File: config.mk
export PLATFORM = ihp-sg13g2
export DESIGN_NAME = hilo_sequencer
export DESIGN_NICKNAME = d
export VERILOG_FILES = /design/src/rtl/hilo_sequencer_pkg.sv /design/src/rtl/hilo_sequencer_step.sv /design/src/rtl/hilo_sequencer.sv
export SDC_FILE = /design/constraint.sdc
export NUM_CORES = 1
export LEC_CHECK = 0
export ABC_CLOCK_PERIOD_IN_PS = 7800
export BUFFER_PORTS_ARGS = -buffer_cell sg13g2_buf_2
export CELL_PAD_IN_SITES_DETAIL_PLACEMENT = 1
export CELL_PAD_IN_SITES_GLOBAL_PLACEMENT = 1
export CORE_MARGIN = 20
export CORE_UTILIZATION = 44
export DETAILED_ROUTE_END_ITERATION = 10
export PLACE_DENSITY_LB_ADDON = 0.3
export RECOVER_POWER = 100
export SYNTH_ARGS = -nofsm -noshare
export SYNTH_HDL_FRONTEND = slang
export SYNTH_SLANG_ARGS = --single-unit
File: constraint.sdc
create_clock -name clock -period 7.8 [get_ports clock]
set_clock_uncertainty 0.05 [all_clocks]
set_input_delay 0.39 -clock clock [delete_from_list [all_inputs] [get_ports clock]]
set_output_delay 0.39 -clock clock [all_outputs]
set_load 0.01 [all_outputs]
File: src/rtl/hilo_sequencer_pkg.sv
// Shared definitions for the HI/LO multiply/divide sequencer: funct codes,
// FSM states and counter width.
package hilo_sequencer_pkg;

  localparam int CNT_W = 6;

  localparam logic [5:0] FN_MFHI  = 6'b010000;
  localparam logic [5:0] FN_MTHI  = 6'b010001;
  localparam logic [5:0] FN_MFLO  = 6'b010010;
  localparam logic [5:0] FN_MTLO  = 6'b010011;
  localparam logic [5:0] FN_MULT  = 6'b011000;
  localparam logic [5:0] FN_MULTU = 6'b011001;
  localparam logic [5:0] FN_DIV   = 6'b011010;
  localparam logic [5:0] FN_DIVU  = 6'b011011;

  typedef enum logic [1:0] {
    ST_IDLE,
    ST_MUL,
    ST_DIV,
    ST_FIX
  } state_t;

  function automatic logic fn_known(input logic [5:0] f);
    return (f == FN_MFHI) || (f == FN_MTHI) || (f == FN_MFLO) || (f == FN_MTLO) ||
           (f == FN_MULT) || (f == FN_MULTU) || (f == FN_DIV) || (f == FN_DIVU);
  endfunction

endpackage

File: src/rtl/hilo_sequencer_step.sv
// One combinational iteration: shift-add multiply (mode=0) or restoring
// shift-subtract divide (mode=1) on the {acc_hi, acc_lo} pair.
module hilo_step #(
  parameter int WIDTH = 32
) (
  input  logic             mode,
  input  logic [WIDTH-1:0] acc_hi,
  input  logic [WIDTH-1:0] acc_lo,
  input  logic [WIDTH-1:0] opnd,
  output logic [WIDTH-1:0] hi_next,
  output logic [WIDTH-1:0] lo_next
);

  logic [WIDTH:0] sum;
  logic [WIDTH:0] shifted;
  logic [WIDTH:0] diff;

  always_comb begin
    sum     = {1'b0, acc_hi} + (acc_lo[0] ? {1'b0, opnd} : '0);
    shifted = {acc_hi, acc_lo[WIDTH-1]};
    diff    = shifted - {1'b0, opnd};
    hi_next = '0;
    lo_next = '0;
    if (!mode) begin
      // Multiplier bits shift out of acc_lo as product bits shift in.
      hi_next = sum[WIDTH:1];
      lo_next = {sum[0], acc_lo[WIDTH-1:1]};
    end else if (!diff[WIDTH]) begin
      hi_next = diff[WIDTH-1:0];
      lo_next = {acc_lo[WIDTH-2:0], 1'b1};
    end else begin
      hi_next = shifted[WIDTH-1:0];
      lo_next = {acc_lo[WIDTH-2:0], 1'b0};
    end
  end

endmodule

File: src/rtl/hilo_sequencer.sv
// HI/LO unit: MT*/MF* in one cycle, MULT/DIV over 32 iterations plus a fix-up
// cycle (33 edges); recognised instructions stall while an operation is in flight.
module hilo_sequencer
  import hilo_sequencer_pkg::*;
#(
  parameter int WIDTH = 32
) (
  input  logic             clock,
  input  logic             reset,
  input  logic             issue,
  input  logic [5:0]       func,
  input  logic [WIDTH-1:0] rsData,
  input  logic [WIDTH-1:0] rtData,
  input  logic             flush,
  output logic             stall,
  output logic [WIDTH-1:0] readData,
  output logic             busy,
  output logic             done
);

  state_t             state, state_nxt;
  logic [CNT_W-1:0]   cnt;
  logic [WIDTH-1:0]   hi, lo;
  logic [WIDTH-1:0]   acc_hi, acc_lo, opnd;
  logic               neg_q, neg_r, is_div, div_zero, done_q;
  logic [WIDTH-1:0]   step_hi, step_lo;
  logic               known, accept, signed_op;
  logic [WIDTH-1:0]   rs_mag, rt_mag;
  logic [2*WIDTH-1:0] prod, prod_fix;

  hilo_step #(.WIDTH(WIDTH)) u_step (
    .mode    (state == ST_DIV),
    .acc_hi  (acc_hi),
    .acc_lo  (acc_lo),
    .opnd    (opnd),
    .hi_next (step_hi),
    .lo_next (step_lo)
  );

  always_comb begin
    known     = issue && fn_known(func);
    accept    = known && (state == ST_IDLE) && !flush;
    stall     = known && (state != ST_IDLE);
    busy      = (state != ST_IDLE);
    done      = done_q;
    signed_op = !func[0];
    // Negating 0x80000000 leaves 0x80000000, which reads correctly as 2^31.
    rs_mag    = (signed_op && rsData[WIDTH-1]) ? -rsData : rsData;
    rt_mag    = (signed_op && rtData[WIDTH-1]) ? -rtData : rtData;
    prod      = {acc_hi, acc_lo};
    prod_fix  = neg_q ? -prod : prod;
    readData  = '0;
    if (accept && func == FN_MFHI) readData = hi;
    if (accept && func == FN_MFLO) readData = lo;
  end

  always_comb begin
    state_nxt = state;
    case (state)
      ST_IDLE: begin
        if (accept && (func == FN_MULT || func == FN_MULTU)) begin
          state_nxt = ST_MUL;
        end else if (accept && (func == FN_DIV || func == FN_DIVU)) begin
          state_nxt = (rtData == '0) ? ST_FIX : ST_DIV;
        end
      end
      ST_MUL, ST_DIV: if (cnt == CNT_W'(WIDTH - 1)) state_nxt = ST_FIX;
      ST_FIX:  state_nxt = ST_IDLE;
      default: state_nxt = ST_IDLE;
    endcase
    if (flush) state_nxt = ST_IDLE;
  end

  always_ff @(posedge clock) begin
    if (reset) begin
      state    <= ST_IDLE;
      cnt      <= '0;
      hi       <= '0;
      lo       <= '0;
      acc_hi   <= '0;
      acc_lo   <= '0;
      opnd     <= '0;
      neg_q    <= 1'b0;
      neg_r    <= 1'b0;
      is_div   <= 1'b0;
      div_zero <= 1'b0;
      done_q   <= 1'b0;
    end else begin
      state  <= state_nxt;
      done_q <= (state == ST_FIX) && !flush;
      if (!flush) begin
        case (state)
          ST_IDLE: begin
            if (accept && func == FN_MTHI) hi <= rsData;
            if (accept && func == FN_MTLO) lo <= rsData;
            if (accept && (func == FN_MULT || func == FN_MULTU)) begin
              acc_hi   <= '0;
              acc_lo   <= rt_mag;
              opnd     <= rs_mag;
              neg_q    <= signed_op && (rsData[WIDTH-1] ^ rtData[WIDTH-1]);
              neg_r    <= 1'b0;
              is_div   <= 1'b0;
              div_zero <= 1'b0;
              cnt      <= '0;
            end
            if (accept && (func == FN_DIV || func == FN_DIVU)) begin
              is_div   <= 1'b1;
              cnt      <= '0;
              opnd     <= rt_mag;
              neg_q    <= signed_op && (rsData[WIDTH-1] ^ rtData[WIDTH-1]);
              neg_r    <= signed_op && rsData[WIDTH-1];
              div_zero <= (rtData == '0);
              // A zero divisor preloads the final HI/LO values directly.
              acc_hi   <= (rtData == '0) ? rsData : '0;
              acc_lo   <= (rtData == '0) ? '1 : rs_mag;
            end
          end
          ST_MUL, ST_DIV: begin
            acc_hi <= step_hi;
            acc_lo <= step_lo;
            cnt    <= cnt + CNT_W'(1);
          end
          ST_FIX: begin
            if (div_zero) begin
              hi <= acc_hi;
              lo <= acc_lo;
            end else if (is_div) begin
              hi <= neg_r ? -acc_hi : acc_hi;
              lo <= neg_q ? -acc_lo : acc_lo;
            end else begin
              {hi, lo} <= prod_fix;
            end
          end
          default: ;
        endcase
      end
    end
  end

endmodule
After elaboration in Yosys (flattened, before gate mapping):

Index checks and enable logic that the tools add are counted.

* output and inout port bits: 35
* bits in registers: 173
* input port bits: 74
* word-level logic and storage cells: 120

* mux-type cells: 44
* bitwise operators: 2
* add/sub/neg operators: 8
* reduce and logical (&&, ||, !) cells: 38
* equality and inequality tests: 16

Operator list (number)
* 2-to-1 mux 32 bit: 24
* case mux 32 bit (2 select lines): 4
* negation 32 bit: 4
* 2-to-1 mux 64 bit: 1
* negation 64 bit: 1
* == test 6 x 5 -> 1 bit (second input constant): 9
* adder 32 x 33 -> 33 bit: 1
* subtractor 33 x 32 -> 33 bit: 1
* zero test 32 bit: 1
* logical AND 1 bit: 14
* 2-to-1 mux 6 bit: 2
* case mux 6 bit (2 select lines): 1
* AND reduction 3 bit: 4
* logical OR 1 bit: 9
* 2-to-1 mux 1 bit: 8
* nonzero test 2 bit: 4
* adder 6 x 1 -> 6 bit (second input constant): 1
* 2-to-1 mux 2 bit: 3
* case mux 2 bit (3 select lines): 1
* == test 2 bit (second input constant): 2
* != test 2 x 1 -> 1 bit (second input constant): 2
* OR reduction 2 bit: 2
* != test 3 x 1 -> 1 bit (second input constant): 1
* == test 2 x 1 -> 1 bit (second input constant): 1
* other kinds (6): 7

Depth between registers and ports, before layout:

* depth after elaboration: 15
* depth in mapped cells: 20
* gate-level depth less buffers: 13

By module:

From an unflattened synthesis, not the netlist that was laid out.

* cell total of the unflattened synthesis: 2659
* area total of the unflattened synthesis: 32716.0 sq um

By module, submodules not included
* hilo_sequencer: area each 24247.0 sq um, times used 1, seq. area each 8475.1 sq um, cells an instance 1803
* hilo_step: area each 8469.1 sq um, times used 1, seq. area each 0.0 sq um, cells an instance 856

Least setup slack after synthesis:

No wires, ideal clock.

* kind: in2reg
* from: input port rtData[0]
* to: register acc_lo[21]
* setup slack: 5266 ps
* cell stages on the path: 19
* buffers on the path: 7
* data required time: 7626 ps
* setup time: 124 ps
* arrival: 2360 ps
* path through: or4_1 buf_2 nor4_2 nand4_1 buf_2 nor4_2 nor2b_1 buf_2 nand3b_1 or2_1 buf_2 or3_1 buf_4 and3_2 buf_4 buf_4 a221oi_1 a221oi_1 a21oi_1

* cells in the longest elaborated chain, start to end: 5
* elaborated cells between the ends (all ways): 7
* classes of those cells: add/sub (1); mux (5); reduce/logical (1)

Ends and longest elaborated chain
* from (decl): RTL line hilo_sequencer.sv:13 `input logic [WIDTH-1:0] rtData,`
* negation 32 bit: RTL line hilo_sequencer.sv:49 `rt_mag = (signed_op && rtData[WIDTH-1]) ? -rtData : rtData;`
* 2-to-1 mux 32 bit: RTL line hilo_sequencer.sv:49
* 2-to-1 mux 32 bit: RTL line hilo_sequencer.sv:96 `if (accept && (func == FN_MULT || func == FN_MULTU)) begin`
* 2-to-1 mux 32 bit (*): RTL line hilo_sequencer.sv:106 `if (accept && (func == FN_DIV || func == FN_DIVU)) begin`
* case mux 32 bit (2 select lines) (*): RTL line hilo_sequencer.sv:92 `case (state)`
* to (signal assigned): RTL line hilo_sequencer.sv:98 `acc_lo <= rt_mag;`
* to (signal assigned): RTL line hilo_sequencer.sv:115 `acc_lo <= (rtData == '0) ? '1 : rs_mag;`
* to (signal assigned): RTL line hilo_sequencer.sv:120 `acc_lo <= step_lo;`
* to (decl): RTL line hilo_sequencer.sv:24 `logic [WIDTH-1:0] acc_hi, acc_lo, opnd;`

Every way passes the cells marked *; elsewhere a longest branch is shown, timed or not. The select of a mux whose other input is x is not followed.
A chain may end at the register's enable or synchronous reset.

Worst setup path after layout:

* from: register opnd[1]
* to: register acc_hi[5]

* cells in the longest elaborated chain, start to end: 4
* elaborated cells between the ends (all ways): 6
* classes of those cells: add/sub (2); mux (4)

Ends and longest elaborated chain
* from (decl): RTL line hilo_sequencer.sv:24
* from (signal assigned): RTL line hilo_sequencer.sv:99 `opnd <= rs_mag;`
* from (signal assigned): RTL line hilo_sequencer.sv:109 `opnd <= rt_mag;`
* 2-to-1 mux 32 bit or subtractor 33 x 32 -> 33 bit (tied branches): RTL line hilo_sequencer_step.sv:19, hilo_sequencer_step.sv:21
* adder 32 x 33 -> 33 bit or 2-to-1 mux 32 bit (tied branches): RTL line hilo_sequencer_step.sv:19, hilo_sequencer_step.sv:28
* 2-to-1 mux 32 bit (*): RTL line hilo_sequencer_step.sv:24 `if (!mode) begin`
* case mux 32 bit (2 select lines) (*): RTL line hilo_sequencer.sv:92
* to (signal assigned): RTL line hilo_sequencer.sv:114 `acc_hi <= (rtData == '0) ? rsData : '0;`
* to (signal assigned): RTL line hilo_sequencer.sv:119 `acc_hi <= step_hi;`
* to (decl): RTL line hilo_sequencer.sv:24

Every way passes the cells marked *; elsewhere a longest branch is shown, timed or not.

==> results.yml <==
worst_setup_path:
  cp_top_family: "simple AND/OR/NAND/NOR gates"
  timing.critical_path.buf_inv: 3
  worstSetupPathType: "flip-flop to flip-flop"
  cp.arrival_ns: 4.21
  cp-end-kind: "flip-flop"
  cp_slowest_cell: "a221oi_1"
  critPathMaxStageDelay_ns: 0.53
  crit_path_start_kind: "flip-flop"
  path_cells: "nand3b_1 > and3_2 > nor4_1 > nor4_1 > or4_1 > a221oi_1 > a221oi_1 > nor4_1 > mux2_2 > buf_1 > buf_1 > buf_1 > nand3_1 > xnor2_1 > nand2_1 > a221oi_1"
  critPathMaxFanout: 8
  cp.required_ns: 7.98
clock_network:
  post-cts-setup-buffers: 0
  cts_hold_buf: 0
  clk_latency_ns: 0.39
  htreeDepth: 5
  clkTransAtPathRegs_ns: 0.03
  cts_tree: "built"
  cts-root-buf: "buf_8"
  max-clock-path-buffers: 3
  cts_resized: 0
  cts_made_buffers: 49
  cts_sinks: 173
grt:
  grt_pass1_vias: 19790
  grt_max_degree: 17
  antenna_found_initial: 0
  grt_pass1_wl_um: 149400
  grt_overflow_total: 0
  track_usage_pct: 13.63
placement:
  dp_cells: 2833
  dp_hpwl_um: 83350
  io_buffers: 108
  gp_congestion: 0.5450
floorplan:
  die_h_um: 309.3
  rows: 70
  start_util_pct: 44.88
  die_x_um: 309.3
  nWellTaps: 0
  coreArea_mm2: 0.07112
  die-area_mm2: 0.09569
  ios: 109
status:
  violations: "fanout limit"
  outcome: "finished with violations"
power:
  sw_frac_of_total_pct: 21.46
  pwr-share-comb_pct: 11.3
  p_leak_nw: 2125
  net-switching-power_uw: 522.7
  p_int_mw: 1.911
  ir_drop_uv: 1651
  pwr-share-seq_pct: 49.7
  power_frac_clock_pct: 38.9
  power.density_mw_per_mm2: 70.76
sta:
  fanout_violations: 1
  period_share_pct: 51.69
  hold_slack_ns: 0.1606
  slew_viol_final: 0
  timing.fmax_mhz: 248.0
  setup-violations-final: 0
  min_period_ns: 4.032
  fin_setup_tns_ns: 0
  finalHoldViolations: 0
  relSlewSlack_pct: 69.18
  rsz0062_at_grt: "false"
  tightest_slew_ns: 0.7729
synthesis:
  ys_types: 39
  synth_cells: 2652
  seq_area_frac_synth_pct: 26.55
  ys_ff_latch: 173
  syn_avg_cell_area_um2: 12.04
  synth-main-ff-cell: "dfrbpq_1"
  synth_warnings: 1
  synthesis.area_mm2: 0.03192
final_layout:
  instances_no_fill: 2895
  syn_to_final_growth_pct: 7.856
  fill_cells: 5399
  diodes: 0
  nets: 2958
  final_cell_mix: "a21oi_1 (325), nand2_1 (303), nor2_1 (292)"
  final_common_cell: "a21oi_1"
  drive_gt1_share_pct: 4.594
routing:
  antenna_left: 0
  drt-pass1-iter-count: 5
  post_drt_wl_per_cell_um: 34.88
  num_vias: 19857
  via_per_inst: 6.859
  drcViolationCount: 0
  drtIter0Drc: 1531
  wl_um: 101000
hold_path:
  hold_path_class: "input port to flip-flop"
run:
  timing.max_cap.violations: 0
Yosys cell counts (12+ instances only):
master / n / area share [%]
nand2_1: 301 / 6.8
buf_8: 12 / 0.89
or2_1: 27 / 0.77
buf_2: 27 / 0.77
nand4_1: 24 / 0.82
inv_1: 108 / 1.8
nor2_1: 291 / 6.6
xnor2_1: 178 / 8.1
nor2b_1: 40 / 1.1
a22oi_1: 34 / 1.2
buf_1: 292 / 6.6
or3_1: 12 / 0.48
nand3_1: 60 / 1.7
a21o_1: 36 / 1.4
a221oi_1: 129 / 5.9
nor4_1: 22 / 0.75
buf_4: 17 / 0.77
and2_1: 75 / 2.1
mux2_1: 13 / 0.74
a21oi_1: 324 / 9.2
nor4_2: 12 / 0.82
nand2b_1: 60 / 1.7
nor3_1: 63 / 1.8
dfrbpq_1: 173 / 27
o21ai_1: 241 / 6.8
xor2_1: 40 / 1.8
path summary, 6_finish.rpt:
kind,startpoint,endpoint,cells after the start,slack (ns)
max,opnd[1],acc_hi[5],16,3.77
min reg2reg,lo[26],lo[26],2,0.25
max reg2reg,opnd[1],acc_hi[5],16,3.77
min,reset,acc_lo[23],2,0.16
per-layer routing:
| layer | routed length (µm) | track usage [%] |
|---|---|---|
| Metal4 | 6909 | 1.230 |
| Metal5 | 67 | 0 |
| Metal2 | 49980 | 33.28 |
| Metal3 | 44020 | 21.29 |
power groups by stage:
stage | clock, mW | sequential, mW | combinational, mW
after floorplan | 0 | 1.22 | 0.197
after detailed placement | 0 | 1.22 | 0.268
after CTS | 0.945 | 1.21 | 0.270
after global routing | 0.989 | 1.21 | 0.299
after global placement | 0 | 1.22 | 0.262
final | 0.948 | 1.21 | 0.276
worst register-to-register path: stages, from the launching register on:
cell and delay [ns]:
dfrbpq_1 0.27, nand3b_1 0.18, and3_2 0.15, nor4_1 0.37, nor4_1 0.20, or4_1 0.29, a221oi_1 0.53, a221oi_1 0.23
nor4_1 0.29, mux2_2 0.19, buf_1 0.18, buf_1 0.23, buf_1 0.25, nand3_1 0.13, xnor2_1 0.10, nand2_1 0.07
a221oi_1 0.17
cells by family after synthesis:
family	synth area share (%)
flops	26.55
simple gates	27.01
compound gates	24.65
other cells	0.02274
mux	0.8015
buf+inv	11.05
xor+xnor	9.914
stage by stage:
stage                     power (mW)  area, µm²  util (%)  setup WS [ns]
after floorplan                1.416      33170         -          5.266
after global placement         1.484      33020     46.43          4.189
after detailed placement       1.491      33020     46.43          4.112
after CTS                      2.427      34600     48.64          4.134
after global routing           2.499      34430     48.40          3.576
final                          2.436      34430     48.40          3.768
layout make-up:
class                           count  area (µm²)  share of cell area [%]
Inverter                          108       587.9                   1.708
Timing Repair Buffer              358        2727                   7.921
Clock buffer                       49        1504                   4.369
Tie cell                          173        1256                   3.647
Multi-Input combinational cell   2021       19810                   57.53
Sequential cell                   173        8475                   24.62
Clock inverter                     13       70.76                  0.2055
state kept, by name, indices dropped and copies added, names as in the netlist:
register / count
is_div: 1
neg_r: 1
done: 1
acc_hi: 32
cnt: 6
lo: 32
state: 2
hi: 32
opnd: 32
acc_lo: 32
neg_q: 1
div_zero: 1
Power figures use the tool's default switching activity.
